==> src/rtl/tawas_pkg.sv <==
// rtl/tawas_pkg.sv - shared types and helpers for the tawas thread scheduler
// Contents:
//   TAWAS_NTHR_MAX  largest supported hardware thread count
//   TAWAS_PC_W      default instruction word address width
//   pc_t            {half, addr} PC entry at the default width
//   tid_w(n)        width of a thread id for n threads (at least 1 bit)
package tawas_pkg;

  localparam int TAWAS_NTHR_MAX = 64;
  localparam int TAWAS_PC_W     = 24;

  typedef struct packed {
    logic                  half;
    logic [TAWAS_PC_W-1:0] addr;
  } pc_t;

  function automatic int tid_w(input int n);
    return (n <= 2) ? 1 : $clog2(n);
  endfunction

endpackage

==> src/rtl/tawas_rr_arb.sv <==
// rtl/tawas_rr_arb.sv - combinational round-robin grant over a request vector
// Ports:
//   req  in   N    request (ready) vector
//   ptr  in   IW   last granted index; search starts at ptr+1, cyclic
//   gnt  out  N    one-hot grant
//   idx  out  IW   index of the granted bit
//   any  out  1    at least one request present
module tawas_rr_arb
  import tawas_pkg::*;
#(
  parameter int N  = 32,
  parameter int IW = tid_w(N)
) (
  input  logic [N-1:0]  req,
  input  logic [IW-1:0] ptr,
  output logic [N-1:0]  gnt,
  output logic [IW-1:0] idx,
  output logic          any
);

  logic [N-1:0]   above;
  logic [2*N-1:0] dbl;
  logic           found;

  // The low half holds only requests strictly above ptr, the high half
  // holds all requests; the lowest set bit of the concatenation is the
  // first request after ptr, wrapping around through the high half.
  always_comb begin : pick
    int k;
    above = '0;
    for (int i = 0; i < N; i++) begin
      above[i] = (i > int'(ptr));
    end
    dbl   = {req, req & above};
    gnt   = '0;
    idx   = '0;
    found = 1'b0;
    k     = 0;
    for (int j = 0; j < 2 * N; j++) begin
      if (!found && dbl[j]) begin
        found  = 1'b1;
        k      = (j >= N) ? (j - N) : j;
        gnt[k] = 1'b1;
        idx    = IW'(k);
      end
    end
    any = |req;
  end

endmodule

==> src/rtl/tawas_thread_sched.sv <==
// rtl/tawas_thread_sched.sv - per-thread PC table and fetch thread scheduler
// Picks one runnable thread per cycle and presents {tid, pc, half} to fetch
// over a valid/ready handshake; tracks busy/halted per thread.
// Ports:
//   clk, rst_n                      clock, synchronous active-low reset
//   thread_mask/thread_stall        per-thread enable / blocked
//   fetch_vld/rdy/tid/pc/half       fetch request handshake and payload
//   pc_upd_en/tid/pc                PC writeback, pc_upd_pc = {half, pc}
//   retire_en/tid, abort_en/tid     end of a pass; clears busy
//   halt_en/tid                     sets halted, clears busy
//   start_en/tid/pc                 clears halted, loads {0, start_pc}
//   thread_busy/thread_halted       per-thread state
module tawas_thread_sched
  import tawas_pkg::*;
#(
  parameter  int NTHR     = 32,
  parameter  int PC_W     = 24,
  parameter  int RR_EN    = 1,
  parameter  int RST_HALT = 0,
  localparam int TID_W    = tid_w(NTHR)
) (
  input  logic             clk,
  input  logic             rst_n,
  input  logic [NTHR-1:0]  thread_mask,
  input  logic [NTHR-1:0]  thread_stall,
  output logic             fetch_vld,
  input  logic             fetch_rdy,
  output logic [TID_W-1:0] fetch_tid,
  output logic [PC_W-1:0]  fetch_pc,
  output logic             fetch_half,
  input  logic             pc_upd_en,
  input  logic [TID_W-1:0] pc_upd_tid,
  input  logic [PC_W:0]    pc_upd_pc,
  input  logic             retire_en,
  input  logic [TID_W-1:0] retire_tid,
  input  logic             abort_en,
  input  logic [TID_W-1:0] abort_tid,
  input  logic             halt_en,
  input  logic [TID_W-1:0] halt_tid,
  input  logic             start_en,
  input  logic [TID_W-1:0] start_tid,
  input  logic [PC_W-1:0]  start_pc,
  output logic [NTHR-1:0]  thread_busy,
  output logic [NTHR-1:0]  thread_halted
);

  typedef struct packed {
    logic            half;
    logic [PC_W-1:0] addr;
  } pc_ent_t;

  pc_ent_t          pc_q [NTHR];
  logic [TID_W-1:0] rr_ptr_q;

  logic [NTHR-1:0]  ready;
  logic [NTHR-1:0]  gnt;
  logic [TID_W-1:0] win;
  logic [TID_W-1:0] arb_ptr;
  logic             any_ready;
  logic             sel_fire;
  pc_ent_t          win_pc;

  logic [NTHR-1:0]  retire_oh;
  logic [NTHR-1:0]  abort_oh;
  logic [NTHR-1:0]  halt_oh;
  logic [NTHR-1:0]  start_oh;
  logic [NTHR-1:0]  upd_oh;
  logic [NTHR-1:0]  clear_oh;

  // Tids >= NTHR match no bit, so such events drop out here.
  always_comb begin
    retire_oh = '0;
    abort_oh  = '0;
    halt_oh   = '0;
    start_oh  = '0;
    upd_oh    = '0;
    for (int i = 0; i < NTHR; i++) begin
      retire_oh[i] = retire_en && (retire_tid == TID_W'(i));
      abort_oh[i]  = abort_en  && (abort_tid  == TID_W'(i));
      halt_oh[i]   = halt_en   && (halt_tid   == TID_W'(i));
      start_oh[i]  = start_en  && (start_tid  == TID_W'(i));
      upd_oh[i]    = pc_upd_en && (pc_upd_tid == TID_W'(i));
    end
    clear_oh = retire_oh | abort_oh | halt_oh;
  end

  assign ready    = ~thread_busy & thread_mask & ~thread_stall & ~thread_halted;
  // Fixed priority is round-robin with the pointer parked on the last tid.
  assign arb_ptr  = (RR_EN != 0) ? rr_ptr_q : TID_W'(NTHR - 1);
  assign sel_fire = (!fetch_vld || fetch_rdy) && any_ready;

  tawas_rr_arb #(
    .N  (NTHR),
    .IW (TID_W)
  ) u_arb (
    .req (ready),
    .ptr (arb_ptr),
    .gnt (gnt),
    .idx (win),
    .any (any_ready)
  );

  // Winner PC, forwarding a same-edge write with the same priority the
  // table applies (start over writeback) so fetch sees what gets stored.
  always_comb begin
    win_pc = '0;
    for (int i = 0; i < NTHR; i++) begin
      if (gnt[i]) win_pc = pc_q[i];
    end
    if (|(start_oh & gnt)) begin
      win_pc = '{half: 1'b0, addr: start_pc};
    end else if (|(upd_oh & gnt)) begin
      win_pc = pc_ent_t'(pc_upd_pc);
    end
  end

  always_ff @(posedge clk) begin
    if (!rst_n) begin
      for (int i = 0; i < NTHR; i++) begin
        pc_q[i] <= '{half: 1'b0, addr: PC_W'(i)};
      end
      thread_busy   <= '0;
      thread_halted <= (RST_HALT != 0) ? ~NTHR'(1) : '0;
      rr_ptr_q      <= TID_W'(NTHR - 1);
      fetch_vld     <= 1'b0;
      fetch_tid     <= '0;
      fetch_pc      <= '0;
      fetch_half    <= 1'b0;
    end else begin
      for (int i = 0; i < NTHR; i++) begin
        if (start_oh[i]) begin
          pc_q[i] <= '{half: 1'b0, addr: start_pc};
        end else if (upd_oh[i]) begin
          pc_q[i] <= pc_ent_t'(pc_upd_pc);
        end
      end
      // Clears win over the select set for the same tid.
      thread_busy   <= (thread_busy | (sel_fire ? gnt : '0)) & ~clear_oh;
      thread_halted <= (thread_halted | halt_oh) & ~start_oh;
      if (sel_fire) begin
        fetch_vld  <= 1'b1;
        fetch_tid  <= win;
        fetch_pc   <= win_pc.addr;
        fetch_half <= win_pc.half;
        rr_ptr_q   <= win;
      end else if (fetch_rdy) begin
        fetch_vld  <= 1'b0;
      end
    end
  end

endmodule

==> config.mk <==
export PLATFORM = asap7
export DESIGN_NAME = tawas_thread_sched
export DESIGN_NICKNAME = d
export VERILOG_FILES = /design/src/rtl/tawas_pkg.sv /design/src/rtl/tawas_rr_arb.sv /design/src/rtl/tawas_thread_sched.sv
export SDC_FILE = /design/constraint.sdc
export NUM_CORES = 2
export LEC_CHECK = 0
export BUFFER_PORTS_ARGS = -buffer_cell BUFx3_ASAP7_75t_R
export CAP_MARGIN = 20
export CORE_MARGIN = 1
export CORE_UTILIZATION = 29
export CORNER = TC
export CTS_CLUSTER_DIAMETER = 25
export DETAILED_ROUTE_END_ITERATION = 16
export SYNTH_ARGS = -nofsm -noshare
export SYNTH_HDL_FRONTEND = slang
export SYNTH_SLANG_ARGS = --single-unit
==> constraint.sdc <==
# times in ps, capacitances in fF
create_clock -name clk -period 1070 [get_ports clk]
set_input_delay 160.5 -clock clk [delete_from_list [all_inputs] [get_ports clk]]
set_output_delay 160.5 -clock clk [all_outputs]
set_load 5 [all_outputs]
==> results by group <==
Clock tree
  • Clock sink total: 900
  • Post-CTS Setup Repair Bufs: 0
  • Reg clk slew, reported paths: 18 ps
  • CTS Root Cell: BUFx16f
  • Cts repair resizes: 0
  • TritonCTS Buffers: 51
  • CTS Hold Bufs: 0
  • Worst-skew pair later-pin latency: 100 ps
  • CTS Buffer Depth: 3
  • CTS tree: done
  • Htree depth: 2

Drt
  • Wire per inst: 5.17 um
  • WL final: 34.6 mm
  • DRT Pass-1 Iters: 6
  • Number of remaining DRC errors: 0
  • Vias: 74.3k
  • Post-DRT Antenna Nets: 0
  • Vias per cell: 11.1
  • 1st-iter DRT viols: 2844

Critical path
  • Reg-to-Reg Start: arb_ptr[4]
  • CP endpoint kind: register
  • Element type at the critical path start: register
  • Critical path arrival: 994 ps
  • WP data required: 1147 ps
  • Crit path from: arb_ptr[4]
  • Worst Path Max Fanout: 29
  • Worst setup path class: reg -> reg

Synthesis
  • Share of Yosys cell area claimed by the top area cell type: 0.324
  • Sequential area share after synthesis: 0.324
  • Synth warnings: 1
  • Dominant synthesized flop cell: DFFHQNx1
  • Synth unique cells: 46
  • Synth area leaders: DFFHQNx1, OA211x2, BUFx2, NAND2x1, NOR2x1
  • Yosys top cell by area: DFFHQNx1
  • Mapped Cells: 6457
  • Post-synthesis area per instance: 0.126 um2
  • Post-synthesis sequential element count: 900
  • Post-synth ARST share: 0
  • Mapped Area: 811 um2
  • Synthesized net count: 6603

STA
  • Fin. max-slew vios: 10
  • RSZ-0062 raised after global routing: no
  • Final Setup Violations: 0
  • Setup TNS: 0 ps
  • Slew @ Worst Pin: 330 ps
  • Skew final: 12.9 ps
  • Fin crit period: 918 ps
  • Final Hold Vio Count: 0
  • Fin crit share: 0.858
  • Relative slew slack: -0.0297
  • Fmax: 1090 MHz

Finish
  • Share of cells above drive strength 1: 0.344
  • Ant. Diodes: 0
  • Reg area: 262 um2
  • Leading cell type in the layout, fill and taps excluded: OA211x2
  • Area Overhead vs Synth: 2.42%
  • Most frequent cells in the layout: OA211x2, DFFHQNx1, NAND2x1
  • Non-Filler Instances: 6706
  • Area of the multi-input gates: 473 um2
  • Final-stage net count: 6225
  • Number of fill cells in the layout: 12.2k

Flow run
  • Maxcap violations: 0

Floorplan
  • Die ar.: 0.00301 mm2
  • Row count: 195
  • Die span in y: 54.9 um
  • Ports: 241
  • Die width: 54.9 um
  • Initial Utilization: 0.292
  • Core area: 0.00278 mm2

Power and ir drop
  • PD cells: 3220 mW/mm2
  • LEAKAGE: 827 nW
  • Max IR drop VDD: 1760 uV

Place
  • Placed insts: 6610
  • PortBufs: 240
  • Routability cong.: 0.683
  • DP HPWL: 22.6 mm

Global routing
  • Pin count of the biggest net entering global routing: 150
  • Vias in the first global route: 59.2k
  • GRT Total Usage: 0.129
  • First-pass GRT wire length: 45.6 mm
  • GR Overflow Total: 0

Min path
  • Worst Hold Class: reg -> reg
  • Hold Path Origin: thread_halted[24]

Outcome
  • Violated checks: slew limit
  • Status: finished, violations left
-- per-stage QoR --
step                      utilization  hold WS (ps)  setup WS, ps  total power [W]  cell area (um2)
final                           0.299          56.9           152          0.00268              831
after floorplan                     -          54.1           430          0.00160              811
after detailed placement        0.288          57.6           207          0.00172              801
after CTS                       0.298          57.6           200          0.00265              830
after global placement          0.288          57.2           213          0.00172              801
after global routing            0.299          59.7           151          0.00270              831
-- final timing paths --
path | slack [ps] | cells past startpoint | end
max | 152 | 13 | fetch_pc[23]
min | 57 | 1 | thread_halted[24]
max reg2reg | 152 | 13 | fetch_pc[23]
min reg2reg | 57 | 1 | thread_halted[24]
-- registers in the layout (all words and copies together), names as in the netlist --
signal	flops
fetch_pc	24
pc_q	800
fetch_vld	1
fetch_tid	5
fetch_half	1
arb_ptr	5
thread_busy	32
thread_halted	32
-- power breakdown --
| part | internal, W | leakage [nW] | switching [W] |
|---|---|---|---|
| combinational | 0.000215 | 585 | 0.000394 |
| sequential | 0.00106 | 198 | 0.0000443 |
| clock | 0.000566 | 44.9 | 0.000402 |
| total | 0.00184 | 827 | 0.000840 |
-- final cells by class --
cell class | count | area share
Timing Repair Buffer | 354 | 0.0390
Inverter | 384 | 0.0202
Tap cell | 587 | 0.0206
Sequential cell | 900 | 0.316
Clock inverter | 14 | 0.00240
Clock buffer | 79 | 0.0324
Multi-Input combinational cell | 4388 | 0.569
-- worst max-delay path, cell delays in order, from the launching register on --
cell and delay, ps:
DFFHQNx1 140, NAND3x1 69, OR5x2 80, AND5x1 67, AND5x2 51, AND3x1 61
AOI22x1 64, BUFx3 55, OAI22x1 26, AO221x1 41, AOI21x1 50, NAND2x1 89
OA211x2 48, AO221x1 21
-- metal layers --
metal / track usage / wire (um)
M2: 0.278 / 10600
M3: 0.248 / 15600
M7: 0.00142 / 46
M6: 0.0000405 / 48
M4: 0.0596 / 6280
M5: 0.0469 / 2040
-- cell usage after synthesis, drive strengths merged, types with 8 or more instances --
| cell type | instances |
|---|---|
| OA33 | 8 |
| OR4 | 56 |
| OA21 | 129 |
| OA22 | 240 |
| OAI21 | 49 |
| OA211 | 959 |
| BUF | 785 |
| AO211 | 12 |
| NAND2 | 609 |
| AND3 | 297 |
| AO221 | 278 |
| DFFHQN | 900 |
| AND5 | 52 |
| AND2 | 73 |
| AO32 | 54 |
| OR2 | 122 |
| AO22 | 45 |
| OAI22 | 8 |
| INV | 384 |
| NAND3 | 19 |
| OR5 | 41 |
| AND4 | 154 |
| AOI22 | 30 |
| AO21 | 430 |
| NOR2 | 464 |
| OA222 | 89 |
| NOR3 | 11 |
| AOI21 | 24 |
| AOI211 | 11 |
| OR3 | 114 |
-- kinds of logic (layout without fill, tap and decap cells) --
group           after synthesis  after routing  synth area share
buf+inv                    1169            831            0.0932
simple gates               2012           2012             0.228
flops                       900            900             0.324
compound gates             2376           2376             0.355
Power figures use the tool's default switching activity.
